$ cat src/rtl/flash_axi_pkg.sv
// Shared definitions for the flash AXI burst master.
//   state_t      : burst FSM states
//   BURST_*/SIZE_*/RESP_* : AXI4 encodings used on the EMC memory port
//   PAGE_BYTES   : AXI 4 KB boundary that a burst must not cross
//   cmd_is_bad() : alignment / 4 KB crossing check for a command
package flash_axi_pkg;

  typedef enum logic [2:0] {
    ST_IDLE,
    ST_AR,
    ST_R,
    ST_AW,
    ST_W,
    ST_B,
    ST_RESP
  } state_t;

  localparam logic [1:0] BURST_INCR  = 2'b01;
  localparam logic [2:0] SIZE_4B     = 3'b010;
  localparam logic [1:0] RESP_OKAY   = 2'b00;
  localparam logic [1:0] RESP_EXOKAY = 2'b01;
  localparam logic [1:0] RESP_SLVERR = 2'b10;
  localparam logic [1:0] RESP_DECERR = 2'b11;
  localparam int         PAGE_BYTES  = 4096;

  // A command is rejected when the byte address is not word aligned or
  // when the burst's last byte would spill past the current 4 KB page.
  // 14 bits hold the worst case 4095 + 1024.
  function automatic logic cmd_is_bad(input logic [31:0] addr,
                                      input logic [7:0]  len);
    logic [13:0] end_off;
    end_off = {2'b00, addr[11:0]} + (({6'b000000, len} + 14'd1) << 2);
    return (addr[1:0] != 2'b00) || (end_off > 14'(PAGE_BYTES));
  endfunction

endpackage

$ cat src/rtl/flash_axi_burst_master.sv
// AXI4 burst initiator for the EMC flash memory slave port.
// One command becomes exactly one INCR burst (read or write); only one
// transaction is ever outstanding.
// Ports:
//   s_axi_aclk / s_axi_areset : clock, asynchronous active-high reset
//   cmd_*                     : command handshake (write flag, address, len)
//   wr_*                      : write beat stream into the W channel
//   rd_*                      : read beat stream out of the R channel
//   done / err                : one-cycle completion pulse and its status
//   m_axi_mem_*               : AXI4 master port (AR, R, AW, W, B)
module flash_axi_burst_master
  import flash_axi_pkg::*;
#(
  parameter logic [3:0] ID_VAL = 4'h0
) (
  input  logic        s_axi_aclk,
  input  logic        s_axi_areset,
  // command interface
  input  logic        cmd_valid,
  output logic        cmd_ready,
  input  logic        cmd_write,
  input  logic [31:0] cmd_addr,
  input  logic [7:0]  cmd_len,
  // write beat stream
  input  logic [31:0] wr_data,
  input  logic [3:0]  wr_strb,
  input  logic        wr_valid,
  output logic        wr_ready,
  // read beat stream
  output logic [31:0] rd_data,
  output logic        rd_last,
  output logic        rd_valid,
  input  logic        rd_ready,
  // status
  output logic        done,
  output logic        err,
  // AXI read address
  output logic [31:0] m_axi_mem_araddr,
  output logic [7:0]  m_axi_mem_arlen,
  output logic [2:0]  m_axi_mem_arsize,
  output logic [1:0]  m_axi_mem_arburst,
  output logic [3:0]  m_axi_mem_arid,
  output logic        m_axi_mem_arvalid,
  input  logic        m_axi_mem_arready,
  // AXI read data
  input  logic [31:0] m_axi_mem_rdata,
  input  logic [3:0]  m_axi_mem_rid,
  input  logic [1:0]  m_axi_mem_rresp,
  input  logic        m_axi_mem_rlast,
  input  logic        m_axi_mem_rvalid,
  output logic        m_axi_mem_rready,
  // AXI write address
  output logic [31:0] m_axi_mem_awaddr,
  output logic [7:0]  m_axi_mem_awlen,
  output logic [2:0]  m_axi_mem_awsize,
  output logic [1:0]  m_axi_mem_awburst,
  output logic [3:0]  m_axi_mem_awid,
  output logic        m_axi_mem_awvalid,
  input  logic        m_axi_mem_awready,
  // AXI write data
  output logic [31:0] m_axi_mem_wdata,
  output logic [3:0]  m_axi_mem_wstrb,
  output logic        m_axi_mem_wlast,
  output logic        m_axi_mem_wvalid,
  input  logic        m_axi_mem_wready,
  // AXI write response
  input  logic [3:0]  m_axi_mem_bid,
  input  logic [1:0]  m_axi_mem_bresp,
  input  logic        m_axi_mem_bvalid,
  output logic        m_axi_mem_bready
);

  state_t      state_reg;
  logic [31:0] addr_reg;
  logic [7:0]  len_reg;
  logic [7:0]  count_reg;
  logic        sticky_reg;
  logic        cmd_ready_reg;
  logic        arvalid_reg;
  logic        awvalid_reg;
  logic        bready_reg;
  logic        done_reg;
  logic        err_reg;

  logic in_r;
  logic in_w;
  logic r_fire;
  logic w_fire;
  logic at_last;
  logic r_beat_err;

  assign in_r    = (state_reg == ST_R);
  assign in_w    = (state_reg == ST_W);
  assign at_last = (count_reg == len_reg);
  assign r_fire  = in_r & m_axi_mem_rvalid & rd_ready;
  assign w_fire  = in_w & wr_valid & m_axi_mem_wready;

  // Per-beat read error: error response, foreign ID, or rlast that does
  // not line up with the latched length (early or late).
  assign r_beat_err = m_axi_mem_rresp[1] | (m_axi_mem_rid != ID_VAL) |
                      (m_axi_mem_rlast != at_last);

  // Constant AXI attributes
  assign m_axi_mem_arsize  = SIZE_4B;
  assign m_axi_mem_awsize  = SIZE_4B;
  assign m_axi_mem_arburst = BURST_INCR;
  assign m_axi_mem_awburst = BURST_INCR;
  assign m_axi_mem_arid    = ID_VAL;
  assign m_axi_mem_awid    = ID_VAL;

  assign m_axi_mem_araddr  = addr_reg;
  assign m_axi_mem_awaddr  = addr_reg;
  assign m_axi_mem_arlen   = len_reg;
  assign m_axi_mem_awlen   = len_reg;
  assign m_axi_mem_arvalid = arvalid_reg;
  assign m_axi_mem_awvalid = awvalid_reg;
  assign m_axi_mem_bready  = bready_reg;

  // R and W channels are pure pass-through, gated by state so that
  // nothing leaks onto either side outside its burst phase.
  assign rd_valid         = in_r & m_axi_mem_rvalid;
  assign rd_data          = in_r ? m_axi_mem_rdata : 32'h0;
  assign rd_last          = in_r & m_axi_mem_rlast;
  assign m_axi_mem_rready = in_r & rd_ready;

  assign m_axi_mem_wvalid = in_w & wr_valid;
  assign m_axi_mem_wdata  = in_w ? wr_data : 32'h0;
  assign m_axi_mem_wstrb  = in_w ? wr_strb : 4'h0;
  assign m_axi_mem_wlast  = in_w & at_last;
  assign wr_ready         = in_w & m_axi_mem_wready;

  assign cmd_ready = cmd_ready_reg;
  assign done      = done_reg;
  assign err       = err_reg;

  always_ff @(posedge s_axi_aclk or posedge s_axi_areset) begin
    if (s_axi_areset) begin
      state_reg     <= ST_IDLE;
      addr_reg      <= 32'h0;
      len_reg       <= 8'h0;
      count_reg     <= 8'h0;
      sticky_reg    <= 1'b0;
      cmd_ready_reg <= 1'b0;
      arvalid_reg   <= 1'b0;
      awvalid_reg   <= 1'b0;
      bready_reg    <= 1'b0;
      done_reg      <= 1'b0;
      err_reg       <= 1'b0;
    end else begin
      case (state_reg)
        ST_IDLE: begin
          // cmd_ready rises on the first edge after reset and after RESP
          cmd_ready_reg <= 1'b1;
          if (cmd_valid && cmd_ready_reg) begin
            cmd_ready_reg <= 1'b0;
            addr_reg      <= cmd_addr;
            len_reg       <= cmd_len;
            count_reg     <= 8'h0;
            sticky_reg    <= 1'b0;
            if (cmd_is_bad(cmd_addr, cmd_len)) begin
              // no bus traffic; RESP raises done one cycle later
              sticky_reg <= 1'b1;
              state_reg  <= ST_RESP;
            end else if (cmd_write) begin
              awvalid_reg <= 1'b1;
              state_reg   <= ST_AW;
            end else begin
              arvalid_reg <= 1'b1;
              state_reg   <= ST_AR;
            end
          end
        end

        ST_AR: begin
          if (m_axi_mem_arready) begin
            arvalid_reg <= 1'b0;
            state_reg   <= ST_R;
          end
        end

        ST_R: begin
          if (r_fire) begin
            count_reg <= count_reg + 8'd1;
            if (m_axi_mem_rlast) begin
              done_reg  <= 1'b1;
              err_reg   <= sticky_reg | r_beat_err;
              state_reg <= ST_RESP;
            end else begin
              sticky_reg <= sticky_reg | r_beat_err;
            end
          end
        end

        ST_AW: begin
          if (m_axi_mem_awready) begin
            awvalid_reg <= 1'b0;
            state_reg   <= ST_W;
          end
        end

        ST_W: begin
          if (w_fire) begin
            count_reg <= count_reg + 8'd1;
            if (at_last) begin
              bready_reg <= 1'b1;
              state_reg  <= ST_B;
            end
          end
        end

        ST_B: begin
          if (m_axi_mem_bvalid) begin
            bready_reg <= 1'b0;
            done_reg   <= 1'b1;
            err_reg    <= sticky_reg | m_axi_mem_bresp[1] |
                          (m_axi_mem_bid != ID_VAL);
            state_reg  <= ST_RESP;
          end
        end

        ST_RESP: begin
          // Arriving from R/B, done is already high: retire now.
          // Arriving from a rejected command, raise done first.
          if (!done_reg) begin
            done_reg <= 1'b1;
            err_reg  <= sticky_reg;
          end else begin
            done_reg      <= 1'b0;
            err_reg       <= 1'b0;
            cmd_ready_reg <= 1'b1;
            state_reg     <= ST_IDLE;
          end
        end

        default: begin
          state_reg <= ST_IDLE;
        end
      endcase
    end
  end

endmodule

$ cat config.mk
export PLATFORM = ihp-sg13g2
export DESIGN_NAME = flash_axi_burst_master
export DESIGN_NICKNAME = d
export VERILOG_FILES = /design/src/rtl/flash_axi_pkg.sv /design/src/rtl/flash_axi_burst_master.sv
export SDC_FILE = /design/constraint.sdc
export NUM_CORES = 1
export LEC_CHECK = 0
export BUFFER_PORTS_ARGS = -buffer_cell sg13g2_buf_2
export CAP_MARGIN = 30
export CORE_MARGIN = 24
export CORE_UTILIZATION = 36
export DETAILED_ROUTE_END_ITERATION = 7
export GPL_ROUTABILITY_DRIVEN = 1
export GPL_TIMING_DRIVEN = 0
export PLACE_DENSITY = 0.68
export SETUP_SLACK_MARGIN = 0.02
export SLEW_MARGIN = 20
export SYNTH_ARGS = -nofsm -noshare
export SYNTH_HDL_FRONTEND = slang
export SYNTH_SLANG_ARGS = --single-unit
$ cat constraint.sdc
create_clock -name s_axi_aclk -period 2.87 [get_ports s_axi_aclk]
set_input_delay 0.574 -clock s_axi_aclk [delete_from_list [all_inputs] [get_ports s_axi_aclk]]
set_output_delay 0.574 -clock s_axi_aclk [all_outputs]
set_load 0.01 [all_outputs]
==> flow_results.xml, run 1 <==
<?xml version="1.0" encoding="UTF-8"?>
<metrics>
  <group name="synth">
    <metric name="netlist_top_cells_area" unit="">sg13g2_dfrbpq_1 38%, sg13g2_mux2_1 11%, sg13g2_and2_1 9.7%</metric>
    <metric name="ys_seq_elements" unit="">58</metric>
    <metric name="synth.cell_area" unit="mm²">0.007454</metric>
    <metric name="synth_area_leader_cell" unit="">sg13g2_dfrbpq_1</metric>
    <metric name="syn_inst" unit="">508</metric>
    <metric name="synth.yosys.warnings" unit="">1</metric>
    <metric name="ys_seq_area_share" unit="%">38.12</metric>
    <metric name="yosysTopAreaCellShare" unit="%">38.12</metric>
    <metric name="yosys.cell_types.count" unit="">35</metric>
    <metric name="synthesis.area_per_instance" unit="µm²">14.67</metric>
  </group>
  <group name="worst_hold_path">
    <metric name="hp-class" unit="">register to register</metric>
    <metric name="worst_hold_path.num_cells" unit="">2</metric>
    <metric name="hold_path.startpoint" unit="">m_axi_mem_bready</metric>
  </group>
  <group name="floorplanning">
    <metric name="die_width" unit="µm">191.9</metric>
    <metric name="initial_utilization" unit="%">37.13</metric>
    <metric name="tapCellCount" unit="">0</metric>
    <metric name="dieHeight" unit="µm">191.9</metric>
    <metric name="boundaryPins" unit="">310</metric>
    <metric name="design.core.area" unit="mm²">0.02007</metric>
    <metric name="rows" unit="">37</metric>
    <metric name="die_footprint" unit="mm²">0.03682</metric>
  </group>
  <group name="drt">
    <metric name="wl_per_cell" unit="µm">29.81</metric>
    <metric name="first_iter_violations" unit="">259</metric>
    <metric name="viasPerCell" unit="">5.319</metric>
    <metric name="via_count" unit="">4596</metric>
    <metric name="final_antenna_net_count" unit="">0</metric>
    <metric name="drt_pass1_iterations" unit="">4</metric>
    <metric name="detail_route.drc_violations" unit="">0</metric>
    <metric name="finalWirelength" unit="mm">25.75</metric>
  </group>
  <group name="critical_path">
    <metric name="worst_r2r_path_depth" unit="">12</metric>
    <metric name="worstSetupPathType" unit="">input pin to register</metric>
    <metric name="worstPathMaxFanout" unit="">8</metric>
    <metric name="setup.worst_path.start_class" unit="">input pin</metric>
    <metric name="critical_path.reg2reg.endpoint" unit="">count_reg[7]</metric>
    <metric name="critical_path_arrival" unit="ns">2.63</metric>
    <metric name="timing.reg2reg.setup_slack" unit="ns">1.17</metric>
    <metric name="r2r_start" unit="">state_reg[0]</metric>
    <metric name="startpoint" unit="">cmd_len[2]</metric>
    <metric name="worst_setup_ep_type" unit="">register</metric>
    <metric name="worst_setup_path_endpoint" unit="">m_axi_mem_arvalid</metric>
    <metric name="critPathRequiredTime" unit="ns">3.03</metric>
  </group>
  <group name="sta">
    <metric name="timing_hold_violations_final" unit="">0</metric>
    <metric name="min_cycle_time_layout" unit="ns">2.473</metric>
    <metric name="setup_ws" unit="ns">0.3972</metric>
    <metric name="worstMarginPinSlew" unit="ns">0.3101</metric>
    <metric name="final.period_utilization" unit="%">86.16</metric>
    <metric name="slew_violations" unit="">0</metric>
    <metric name="fanout_violations" unit="">1</metric>
    <metric name="final.hold.worst_slack" unit="ns">0.2890</metric>
    <metric name="fin_tns_setup" unit="ns">0</metric>
    <metric name="rsz_0062_raised_after_global_routing" unit="">no</metric>
    <metric name="setup_viol_count_final" unit="">0</metric>
    <metric name="achievable-frequency" unit="MHz">404.4</metric>
    <metric name="maxSlewHeadroom" unit="%">87.63</metric>
    <metric name="finClkSkew" unit="ns">0.003525</metric>
  </group>
  <group name="clock_network">
    <metric name="post-cts-setup-buffers" unit="">0</metric>
    <metric name="clock_tree.root_cell" unit="">sg13g2_buf_8</metric>
    <metric name="worstSkewPairLatency" unit="ns">0.29</metric>
    <metric name="max-clock-path-buffers" unit="">2</metric>
    <metric name="htreeDepth" unit="">4</metric>
    <metric name="cells_resized_by_post_cts_repair" unit="">0</metric>
    <metric name="clock_sink_count" unit="">58</metric>
    <metric name="cts_hold_repair.buffers" unit="">0</metric>
    <metric name="clk_pin_slew" unit="ns">0.03</metric>
    <metric name="numCtsBuffers" unit="">17</metric>
    <metric name="clock_tree_from_tritoncts" unit="">done</metric>
  </group>
  <group name="global_route">
    <metric name="grt_util_all_layers" unit="%">8.935</metric>
    <metric name="pin_count_of_the_biggest_net_entering_global_routing" unit="">17</metric>
    <metric name="grt_pass1_vias" unit="">4660</metric>
    <metric name="grt_first_pass_wirelength" unit="mm">36.17</metric>
    <metric name="initial_antenna_violation_count" unit="">0</metric>
    <metric name="grt_remaining_overflow" unit="">0</metric>
  </group>
  <group name="final_layout">
    <metric name="largest_register_ffs" unit="">32</metric>
    <metric name="insertedDiodeCount" unit="">0</metric>
    <metric name="area_growth_syn_to_layout" unit="%">49.78</metric>
    <metric name="fin_nets" unit="">992</metric>
    <metric name="fillCellCount" unit="">1140</metric>
    <metric name="drive_gt1_share" unit="%">36.00</metric>
  </group>
  <group name="pwr">
    <metric name="clock_power_share" unit="%">22.8</metric>
    <metric name="total_switching_power" unit="W">0.001495</metric>
    <metric name="combPwrFrac" unit="%">41.3</metric>
    <metric name="irDropWorstVdd" unit="V">0.01013</metric>
    <metric name="internal_power" unit="W">0.003515</metric>
    <metric name="leakage" unit="nW">641.9</metric>
    <metric name="power.share.switching" unit="%">29.84</metric>
    <metric name="cellPowerDensity" unit="mW/mm²">448.8</metric>
    <metric name="seqPwrFrac" unit="%">35.9</metric>
  </group>
  <group name="status">
    <metric name="failing_checks" unit="">fanout limit</metric>
    <metric name="run_status" unit="">finished, violations left</metric>
  </group>
  <group name="place">
    <metric name="detailed_place_hpwl" unit="mm">22.56</metric>
    <metric name="post-place-ws" unit="ns">0.08316</metric>
    <metric name="io_buffers" unit="">282</metric>
    <metric name="routabilityCongestion" unit="">0.6573</metric>
  </group>
  <group name="job">
    <metric name="maxCapViolCount" unit="">0</metric>
  </group>
</metrics>
## critical path, cell delays in order
cell and delay [ns]:
sg13g2_buf_2 0.08, sg13g2_buf_16 0.08, sg13g2_buf_1 0.15, sg13g2_nand4_1 0.33
sg13g2_nor3_2 0.27, sg13g2_mux2_1 0.21, sg13g2_a221oi_1 0.17, sg13g2_nor2b_1 0.16
sg13g2_a21oi_1 0.08, sg13g2_a221oi_1 0.25, sg13g2_o21ai_1 0.16, sg13g2_o21ai_1 0.10
## cell usage in the layout, fill, tap and decap left out
cell / netlist / layout
sg13g2_buf_2: 1 / 283
sg13g2_buf_1: 86 / 121
sg13g2_and2_1: 80 / 80
sg13g2_dfrbpq_1: 58 / 58
sg13g2_mux2_1: 44 / 44
sg13g2_nand2_1: 29 / 29
sg13g2_nor2_1: 28 / 28
sg13g2_o21ai_1: 24 / 24
sg13g2_a21oi_1: 21 / 21
sg13g2_inv_1: 13 / 19
sg13g2_buf_16: 2 / 18
sg13g2_tielo: 1 / 14
sg13g2_a221oi_1: 12 / 12
sg13g2_xnor2_1: 12 / 12
sg13g2_nand3_1: 11 / 11
sg13g2_nor3_1: 10 / 10
sg13g2_nand2b_1: 9 / 9
sg13g2_or2_1: 7 / 7
sg13g2_nand4_1: 7 / 7
sg13g2_xor2_1: 7 / 7
sg13g2_or4_1: 6 / 6
sg13g2_nor4_1: 5 / 5
sg13g2_a21o_1: 5 / 5
sg13g2_a22oi_1: 5 / 5
sg13g2_or3_1: 5 / 5
sg13g2_buf_8: 3 / 4
sg13g2_tiehi: 1 / 4
sg13g2_nand3b_1: 3 / 3
sg13g2_nor2b_1: 3 / 3
sg13g2_and4_1: 2 / 2
sg13g2_nor2_2: 2 / 2
sg13g2_nor3_2: 2 / 2
sg13g2_and3_1: 2 / 2
sg13g2_a21oi_2: 1 / 1
sg13g2_and3_2: 1 / 1
## final cells by class
class	count	area [µm²]	share of cell area [%]
clock buffers	17	749.3	6.712
inverters	13	70.76	0.6338
repair buffers	317	2812	25.19
multi-input cells	343	3732	33.43
tie cells	18	130.6	1.170
plain buffers	92	794.7	7.118
flip-flops and latches	58	2841	25.45
clock inverters	6	32.66	0.2925
## how the worst min path moves through the flow
stage | slack [ns] | to
after floorplan | 0.28 | count_reg[4]
after global placement | 0.28 | m_axi_mem_bready
after detailed placement | 0.28 | m_axi_mem_bready
after CTS | 0.29 | m_axi_mem_bready
after global routing | 0.30 | m_axi_mem_bready
final | 0.29 | m_axi_mem_bready
## logic make-up after synthesis
kind of cell	synth area share [%]
other	0.1947
and+or+nand+nor	26.07
buffers and inverters	11.61
AOI/OAI and AO/OA	9.589
muxes	10.71
xor gates and xnor gates	3.700
DFF	38.12
## synth_stat cells
master           instances
sg13g2_a21o_1            5
sg13g2_a21oi_1          21
sg13g2_a21oi_2           1
sg13g2_a221oi_1         12
sg13g2_a22oi_1           5
sg13g2_and2_1           80
sg13g2_and3_1            2
sg13g2_and3_2            1
sg13g2_and4_1            2
sg13g2_buf_1            86
sg13g2_buf_16            2
sg13g2_buf_2             1
sg13g2_buf_8             3
sg13g2_dfrbpq_1         58
sg13g2_inv_1            13
sg13g2_mux2_1           44
sg13g2_nand2_1          29
sg13g2_nand2b_1          9
sg13g2_nand3_1          11
sg13g2_nand3b_1          3
sg13g2_nand4_1           7
sg13g2_nor2_1           28
sg13g2_nor2_2            2
sg13g2_nor2b_1           3
sg13g2_nor3_1           10
sg13g2_nor3_2            2
sg13g2_nor4_1            5
sg13g2_o21ai_1          24
sg13g2_or2_1             7
sg13g2_or3_1             5
sg13g2_or4_1             6
sg13g2_tiehi             1
sg13g2_tielo             1
sg13g2_xnor2_1          12
sg13g2_xor2_1            7
## metrics by stage
stage	cell area, µm²	utilization [%]	power [W]	instances
after CTS	11160	55.58	0.005062	863
after floorplan	7570	-	0.002877	524
after detailed placement	10370	51.69	0.003896	840
after global placement	10130	50.46	0.003816	806
final	11160	55.62	0.005011	864
after global routing	11160	55.62	0.005298	864
## power groups by stage
stage	clock network, W	logic (W)	registers, W
after global placement	0	0.00201	0.00180
after detailed placement	0	0.00208	0.00181
after global routing	0.00120	0.00226	0.00184
after CTS	0.00116	0.00209	0.00181
after floorplan	0	0.00106	0.00182
final	0.00114	0.00207	0.00180
## layer usage
layer	vias to the layer above	routed length [µm]	GRT usage (%)
Metal3	98	11450	14.32
Metal4	0	724	0.3659
Metal5	-	0	0
Metal2	2104	13580	21.92
Metal1	2394	-	-
(Power assumes the default switching activity.)
==> inputs of run 2 (changes only) <==
--- a/config.mk
+++ b/config.mk
@@ -8,10 +8,12 @@
 export BUFFER_PORTS_ARGS = -buffer_cell sg13g2_buf_2
 export CAP_MARGIN = 30
+export CELL_PAD_IN_SITES_DETAIL_PLACEMENT = 1
+export CELL_PAD_IN_SITES_GLOBAL_PLACEMENT = 1
 export CORE_MARGIN = 24
-export CORE_UTILIZATION = 36
+export CORE_UTILIZATION = 35
 export DETAILED_ROUTE_END_ITERATION = 7
 export GPL_ROUTABILITY_DRIVEN = 1
 export GPL_TIMING_DRIVEN = 0
-export PLACE_DENSITY = 0.68
+export PLACE_DENSITY_LB_ADDON = 0.1
 export SETUP_SLACK_MARGIN = 0.02
 export SLEW_MARGIN = 20
==> constraint.sdc (replaced) <==
create_clock -name s_axi_aclk -period 2.87 [get_ports s_axi_aclk]
set_input_delay 0.1435 -clock s_axi_aclk [delete_from_list [all_inputs] [get_ports s_axi_aclk]]
set_output_delay 0.1435 -clock s_axi_aclk [all_outputs]
set_load 0.01 [all_outputs]
==> run 2 against run 1 <==
  * The run still ends with fanout limit unresolved
  * Via count rose by 1.6%
  * Sequential share of layout area did not move
  * First-iteration DRC count fell by 1.9%
==> flow_results.xml, run 2 (same netlist as run 1, synthesis figures left out) <==
<?xml version="1.0" encoding="UTF-8"?>
<metrics>
  <group name="critical_path">
    <metric name="setup.worst_path.start_class" unit="">input pin</metric>
    <metric name="worstPathMaxFanout" unit="">8</metric>
    <metric name="crit_slowest_cell" unit="">sg13g2_nand4_1</metric>
    <metric name="critical_path.cell_chain" unit="">buf_2 -&gt; buf_16 -&gt; buf_1 -&gt; nand4_1 -&gt; nor3_2 -&gt; mux2_1 -&gt; a221oi_1 -&gt; nor2b_1 -&gt; a21oi_1 -&gt; a221oi_1 -&gt; o21ai_1 -&gt; o21ai_1</metric>
    <metric name="slowest_delay" unit="ns">0.32</metric>
    <metric name="critPathRequiredTime" unit="ns">3.03</metric>
    <metric name="worstSetupPathType" unit="">input pin to register</metric>
    <metric name="worst_setup_ep_type" unit="">register</metric>
    <metric name="worst_r2r_path_depth" unit="">12</metric>
    <metric name="critical_path_arrival" unit="ns">2.28</metric>
  </group>
  <group name="clock_network">
    <metric name="clock_tree_from_tritoncts" unit="">done</metric>
    <metric name="clock_tree.root_cell" unit="">sg13g2_buf_8</metric>
    <metric name="clk_pin_slew" unit="ns">0.03</metric>
    <metric name="post-cts-setup-buffers" unit="">0</metric>
    <metric name="cts_hold_repair.buffers" unit="">0</metric>
    <metric name="numCtsBuffers" unit="">17</metric>
    <metric name="max-clock-path-buffers" unit="">2</metric>
    <metric name="worstSkewPairLatency" unit="ns">0.29</metric>
    <metric name="htreeDepth" unit="">4</metric>
    <metric name="cells_resized_by_post_cts_repair" unit="">0</metric>
    <metric name="clock_sink_count" unit="">58</metric>
  </group>
  <group name="global_route">
    <metric name="pin_count_of_the_biggest_net_entering_global_routing" unit="">17</metric>
    <metric name="grt_util_all_layers" unit="%">9.614</metric>
    <metric name="grt_first_pass_wirelength" unit="mm">39.39</metric>
    <metric name="grt_remaining_overflow" unit="">0</metric>
    <metric name="initial_antenna_violation_count" unit="">0</metric>
    <metric name="grt_pass1_vias" unit="">4907</metric>
  </group>
  <group name="floorplanning">
    <metric name="die_width" unit="µm">193.9</metric>
    <metric name="boundaryPins" unit="">310</metric>
    <metric name="rows" unit="">37</metric>
    <metric name="dieHeight" unit="µm">193.9</metric>
    <metric name="design.core.area" unit="mm²">0.02041</metric>
    <metric name="die_footprint" unit="mm²">0.03761</metric>
    <metric name="tapCellCount" unit="">0</metric>
    <metric name="initial_utilization" unit="%">36.52</metric>
  </group>
  <group name="job">
    <metric name="maxCapViolCount" unit="">0</metric>
  </group>
  <group name="final_layout">
    <metric name="fin_nets" unit="">992</metric>
    <metric name="multi_input_area" unit="mm²">0.003732</metric>
    <metric name="insertedDiodeCount" unit="">0</metric>
    <metric name="finalCoreUtilization" unit="%">54.70</metric>
    <metric name="drive_gt1_share" unit="%">36.00</metric>
    <metric name="area_growth_syn_to_layout" unit="%">49.78</metric>
    <metric name="fillCellCount" unit="">1480</metric>
    <metric name="final_common_cell" unit="">sg13g2_buf_2</metric>
    <metric name="layout.cells.most_common_list" unit="">283 x sg13g2_buf_2, 121 x sg13g2_buf_1, 80 x sg13g2_and2_1</metric>
    <metric name="stdcell_area" unit="mm²">0.01116</metric>
    <metric name="largest_register_ffs" unit="">32</metric>
    <metric name="ff_latch_area" unit="mm²">0.002841</metric>
  </group>
  <group name="sta">
    <metric name="achievable-frequency" unit="MHz">471.3</metric>
    <metric name="setup_viol_count_final" unit="">0</metric>
    <metric name="rsz_0062_raised_after_global_routing" unit="">no</metric>
    <metric name="min_cycle_time_layout" unit="ns">2.122</metric>
    <metric name="final.period_utilization" unit="%">73.93</metric>
    <metric name="fanout_violations" unit="">1</metric>
    <metric name="final.hold.worst_slack" unit="ns">0.02795</metric>
    <metric name="finClkSkew" unit="ns">0.006540</metric>
    <metric name="timing_hold_violations_final" unit="">0</metric>
    <metric name="setup_ws" unit="ns">0.7482</metric>
    <metric name="slew_violations" unit="">0</metric>
    <metric name="maxSlewHeadroom" unit="%">87.48</metric>
    <metric name="worstMarginPinSlew" unit="ns">0.3139</metric>
    <metric name="fin_tns_setup" unit="ns">0</metric>
  </group>
  <group name="place">
    <metric name="post-place-ws" unit="ns">0.4776</metric>
    <metric name="io_buffers" unit="">282</metric>
    <metric name="routabilityCongestion" unit="">0.5953</metric>
    <metric name="detailed_place_hpwl" unit="mm">24.81</metric>
    <metric name="dpl-instance-area" unit="mm²">0.01038</metric>
  </group>
  <group name="pwr">
    <metric name="leakage" unit="nW">569.5</metric>
    <metric name="irDropWorstVdd" unit="V">0.003257</metric>
    <metric name="cellPowerDensity" unit="mW/mm²">453.7</metric>
  </group>
  <group name="drt">
    <metric name="wl_per_cell" unit="µm">32.70</metric>
    <metric name="first_iter_violations" unit="">254</metric>
    <metric name="viasPerCell" unit="">5.404</metric>
    <metric name="final_antenna_net_count" unit="">0</metric>
    <metric name="metal2_length" unit="mm">16.97</metric>
    <metric name="via_count" unit="">4669</metric>
    <metric name="routed-wl-metal4" unit="µm">241</metric>
    <metric name="detail_route.drc_violations" unit="">0</metric>
    <metric name="wl_metal3" unit="mm">11.03</metric>
    <metric name="drt_pass1_iterations" unit="">4</metric>
    <metric name="finalWirelength" unit="mm">28.26</metric>
  </group>
  <group name="status">
    <metric name="failing_checks" unit="">fanout limit</metric>
    <metric name="run_status" unit="">finished, violations left</metric>
  </group>
  <group name="worst_hold_path">
    <metric name="worst_hold_path.num_cells" unit="">2</metric>
    <metric name="hp-class" unit="">input pin to register</metric>
  </group>
</metrics>
-- run 2: cell type report --
type | count | area share [%]
timing repair buffer | 317 | 25.19
clock buffer | 17 | 6.712
sequential | 58 | 25.45
tie | 18 | 1.170
multi-input combinational | 343 | 33.43
clock inverter | 6 | 0.2925
buffer | 92 | 7.118
inverter | 13 | 0.6338
-- run 2: worst max-delay path, delay by kind of cell --
kind            cells  cell delay [ns]
mux                 1             0.22
simple gates        3             0.78
buf+inv             3             0.33
compound gates      5             0.82
-- run 2: per-layer routing --
layer	track usage (%)	vias to the layer above	share of wire (%)
Metal5	0	-	0.064
Metal4	0	4	0.85
Metal3	13.62	56	39
Metal2	26.28	2215	60
Metal1	-	2394	-
-- run 2: power by group --
part | internal [W] | total [W] | switching [W]
clock | 0.000838 | 0.00115 | 0.000313
combinational | 0.00107 | 0.00212 | 0.00105
sequential | 0.00161 | 0.00180 | 0.000184
-- run 2: stage by stage --
step | instances | total power (W)
2_1_floorplan | 524 | 0.002877
3_3_place_gp | 806 | 0.003836
3_5_place_dp | 841 | 0.003944
4_1_cts | 864 | 0.005124
5_1_grt | 864 | 0.005357
6_report | 864 | 0.005065
-- run 2: final timing paths --
kind | start | end | slack, ns
worst max-delay path | cmd_len[2] | m_axi_mem_awvalid | 0.75
worst min-delay path | cmd_write | m_axi_mem_arvalid | 0.03
worst max register to register | state_reg[1] | count_reg[7] | 1.16
worst min register to register | m_axi_mem_bready | m_axi_mem_bready | 0.29
max in group asynchronous | s_axi_areset | m_axi_mem_araddr[13] | 1.90
min in group asynchronous | s_axi_areset | sticky_reg | 0.43
==> inputs of run 3 (changes only) <==
- CORE_UTILIZATION: 35 -> 29
- clock period: 2.87 -> 1.77 ns (I/O delays scaled with it)
==> run 3 against run 2 <==
  * The run still ends with fanout limit unresolved
  * Global-route usage is 0.85 points lower
  * Flip-flop and latch count stayed put
  * Worst hold slack worse by 0.0046 ns
  * Worst setup slack worse by 0.63 ns
  * Clock-buffer cell count stayed put
  * Core utilization is 6.9 points lower
  * Clock power is 63% higher
  * Sequential power is 63% higher
  * Critical path type unchanged
  * Largest cell class is now buffers
==> flow_results.xml, run 3 (same netlist as run 1, synthesis figures left out) <==
<?xml version="1.0" encoding="UTF-8"?>
<metrics>
  <group name="floorplanning">
    <metric name="rows" unit="">41</metric>
    <metric name="boundaryPins" unit="">310</metric>
    <metric name="initial_utilization" unit="%">30.00</metric>
    <metric name="tapCellCount" unit="">0</metric>
    <metric name="dieHeight" unit="µm">208.3</metric>
    <metric name="design.core.area" unit="mm²">0.02485</metric>
    <metric name="die_footprint" unit="mm²">0.04340</metric>
    <metric name="die_width" unit="µm">208.3</metric>
  </group>
  <group name="sta">
    <metric name="final.period_utilization" unit="%">93.51</metric>
    <metric name="finClkSkew" unit="ns">0.01129</metric>
    <metric name="min_cycle_time_layout" unit="ns">1.655</metric>
    <metric name="slew_violations" unit="">0</metric>
    <metric name="fin_tns_setup" unit="ns">0</metric>
    <metric name="timing_hold_violations_final" unit="">0</metric>
    <metric name="final.hold.worst_slack" unit="ns">0.02333</metric>
    <metric name="achievable-frequency" unit="MHz">604.2</metric>
    <metric name="maxSlewHeadroom" unit="%">86.82</metric>
    <metric name="fanout_violations" unit="">1</metric>
    <metric name="worstMarginPinSlew" unit="ns">0.3305</metric>
    <metric name="setup_viol_count_final" unit="">0</metric>
    <metric name="rsz_0062_raised_after_global_routing" unit="">yes</metric>
  </group>
  <group name="worst_hold_path">
    <metric name="hold_path.startpoint" unit="">cmd_len[7]</metric>
    <metric name="hp-class" unit="">input pin to register</metric>
  </group>
  <group name="critical_path">
    <metric name="startpoint" unit="">cmd_len[2]</metric>
    <metric name="worstPathMaxFanout" unit="">8</metric>
    <metric name="setup.worst_path.start_class" unit="">input pin</metric>
    <metric name="worst_setup_ep_type" unit="">register</metric>
    <metric name="critical_path_arrival" unit="ns">1.79</metric>
    <metric name="critPathRequiredTime" unit="ns">1.91</metric>
    <metric name="worst_path_top_cell_family_by_delay" unit="">compound AO/OA/AOI/OAI gates</metric>
    <metric name="critPathBufInv" unit="">6</metric>
    <metric name="worstSetupPathType" unit="">input pin to register</metric>
    <metric name="most_common_cell_type_on_the_critical_path" unit="">sg13g2_a221oi_1</metric>
    <metric name="r2r_start" unit="">count_reg[0]</metric>
    <metric name="slowest_delay" unit="ns">0.20</metric>
    <metric name="crit_slowest_cell" unit="">sg13g2_or4_1</metric>
    <metric name="critical_path.cell_chain" unit="">buf_2 -&gt; buf_16 -&gt; buf_8 -&gt; a21oi_2 -&gt; a221oi_1 -&gt; buf_2 -&gt; a221oi_1 -&gt; buf_1 -&gt; or4_1 -&gt; a221oi_1 -&gt; or4_1 -&gt; a221oi_1 -&gt; buf_2 -&gt; or2_1 -&gt; a221oi_1</metric>
  </group>
  <group name="global_route">
    <metric name="pin_count_of_the_biggest_net_entering_global_routing" unit="">17</metric>
    <metric name="grtUsagemetal3" unit="%">13.76</metric>
    <metric name="grt_util_all_layers" unit="%">8.764</metric>
    <metric name="grt_remaining_overflow" unit="">0</metric>
    <metric name="grt_util_metal4" unit="%">0</metric>
    <metric name="grt_first_pass_wirelength" unit="mm">41.54</metric>
    <metric name="grt_pass1_vias" unit="">5070</metric>
    <metric name="gr-usage-metal2" unit="%">22.21</metric>
    <metric name="gr_peak_layer" unit="">Metal2</metric>
    <metric name="initial_antenna_violation_count" unit="">0</metric>
  </group>
  <group name="drt">
    <metric name="via_count" unit="">4834</metric>
    <metric name="wl_per_cell" unit="µm">33.19</metric>
    <metric name="finalWirelength" unit="mm">30.30</metric>
    <metric name="drt_pass1_iterations" unit="">4</metric>
    <metric name="viasPerCell" unit="">5.295</metric>
    <metric name="first_iter_violations" unit="">187</metric>
    <metric name="detail_route.drc_violations" unit="">0</metric>
    <metric name="final_antenna_net_count" unit="">0</metric>
  </group>
  <group name="final_layout">
    <metric name="final_common_cell" unit="">sg13g2_buf_2</metric>
    <metric name="insertedDiodeCount" unit="">0</metric>
    <metric name="fin_nets" unit="">1041</metric>
    <metric name="drive_gt1_share" unit="%">36.36</metric>
    <metric name="stdcell_area" unit="mm²">0.01188</metric>
    <metric name="layout.cells.most_common_list" unit="">296 x sg13g2_buf_2, 124 x sg13g2_buf_1, 79 x sg13g2_and2_1</metric>
    <metric name="multi_input_area" unit="mm²">0.003754</metric>
    <metric name="fillCellCount" unit="">1820</metric>
    <metric name="largest_register_ffs" unit="">32</metric>
    <metric name="ff_latch_area" unit="mm²">0.002841</metric>
    <metric name="area_growth_syn_to_layout" unit="%">59.35</metric>
  </group>
  <group name="clock_network">
    <metric name="max-clock-path-buffers" unit="">2</metric>
    <metric name="clock_tree_from_tritoncts" unit="">done</metric>
    <metric name="clock_tree.root_cell" unit="">sg13g2_buf_8</metric>
    <metric name="clock_sink_count" unit="">58</metric>
    <metric name="worstSkewPairLatency" unit="ns">0.29</metric>
    <metric name="htreeDepth" unit="">4</metric>
    <metric name="clk_pin_slew" unit="ns">0.03</metric>
    <metric name="numCtsBuffers" unit="">17</metric>
  </group>
  <group name="pwr">
    <metric name="total_switching_power" unit="W">0.002577</metric>
    <metric name="power.share.switching" unit="%">30.79</metric>
    <metric name="combPwrFrac" unit="%">42.7</metric>
    <metric name="leakage" unit="nW">809.3</metric>
    <metric name="seqPwrFrac" unit="%">35.0</metric>
    <metric name="irDropWorstVdd" unit="V">0.01201</metric>
    <metric name="pwr_total" unit="W">0.008370</metric>
    <metric name="clock_power_share" unit="%">22.4</metric>
    <metric name="internal_power" unit="W">0.005792</metric>
    <metric name="cellPowerDensity" unit="mW/mm²">704.7</metric>
  </group>
  <group name="place">
    <metric name="detailed_place_hpwl" unit="mm">25.51</metric>
    <metric name="dpl-instance-area" unit="mm²">0.01038</metric>
    <metric name="io_buffers" unit="">282</metric>
    <metric name="routabilityCongestion" unit="">0.6566</metric>
  </group>
  <group name="status">
    <metric name="run_status" unit="">finished, violations left</metric>
    <metric name="failing_checks" unit="">fanout limit</metric>
  </group>
  <group name="job">
    <metric name="maxCapViolCount" unit="">0</metric>
  </group>
</metrics>
==> run 3: cell count changes in the layout (fill, tap and decap cells not counted), moves of 2 or more <==
| cell | previous run | this run |
|---|---|---|
| sg13g2_dlygate4sd3_1 | 0 | 30 |
| sg13g2_buf_2 | 283 | 296 |
| sg13g2_buf_1 | 121 | 124 |
| sg13g2_a21oi_1 | 21 | 19 |
| sg13g2_a21oi_2 | 1 | 3 |
| sg13g2_buf_8 | 4 | 6 |
==> run 3: path summary, 6_finish.rpt <==
kind / slack, ns / depth (start not counted) / to
max in group asynchronous: 0.93 / 5 / m_axi_mem_araddr[10]
min: 0.02 / 2 / m_axi_mem_arlen[7]
max reg2reg: 0.15 / 8 / err
min reg2reg: 0.30 / 2 / m_axi_mem_awvalid
min in group asynchronous: 0.06 / 2 / sticky_reg
max: 0.11 / 15 / sticky_reg
==> run 3: per-stage QoR <==
stage / worst slack, ns / instances / util (%)
after floorplan: 0.1357 / 524 / -
after global placement: -0.2886 / 806 / 40.76
after detailed placement: -0.5774 / 841 / 41.78
after CTS: 0.02721 / 901 / 47.07
after global routing: -0.01671 / 913 / 47.80
final: 0.1149 / 913 / 47.80
==> run 3: worst register-to-register path: stages (launching register included) <==
cell	delay [ns]
sg13g2_dfrbpq_1	0.17
sg13g2_buf_1	0.15
sg13g2_xnor2_1	0.13
sg13g2_nand4_1	0.12
sg13g2_nor2_1	0.25
sg13g2_xor2_1	0.15
sg13g2_nor4_1	0.29
sg13g2_o21ai_1	0.13
sg13g2_mux2_1	0.12
==> run 3: metal layers <==
metal	up-vias	wire length [µm]	share of wire [%]
Metal3	51	13430	44
Metal1	2494	-	-
Metal5	-	0	0
Metal2	2289	16660	55
Metal4	0	204	0.67
==> run 3: repair_timing <==
item,4_1_cts,5_1_grt
hold endpoints to repair,29,2
setup endpoints to repair,31,62
pin swaps,8,9
gates resized for setup,2,19
setup buffers,9,11
hold buffers,28,2
cloned,0,0
==> run 3: cell type report <==
type                    count  share of cell area (%)
inverters                  13                  0.5958
multi-input cells         343                   31.61
plain buffers              91                   6.645
tie cells                  18                   1.100
repair buffers            367                   29.54
clock buffers              17                   6.309
flip-flops and latches     58                   23.92
clock inverters             6                  0.2750
==> run 3: power by group through the flow <==
stage / sequential, W / clock (W) / combinational [W]
after floorplan: 0.00295 / 0 / 0.00171
after global placement: 0.00293 / 0 / 0.00335
after detailed placement: 0.00295 / 0 / 0.00349
after CTS: 0.00294 / 0.00190 / 0.00356
after global routing: 0.00301 / 0.00196 / 0.00390
final: 0.00293 / 0.00187 / 0.00357
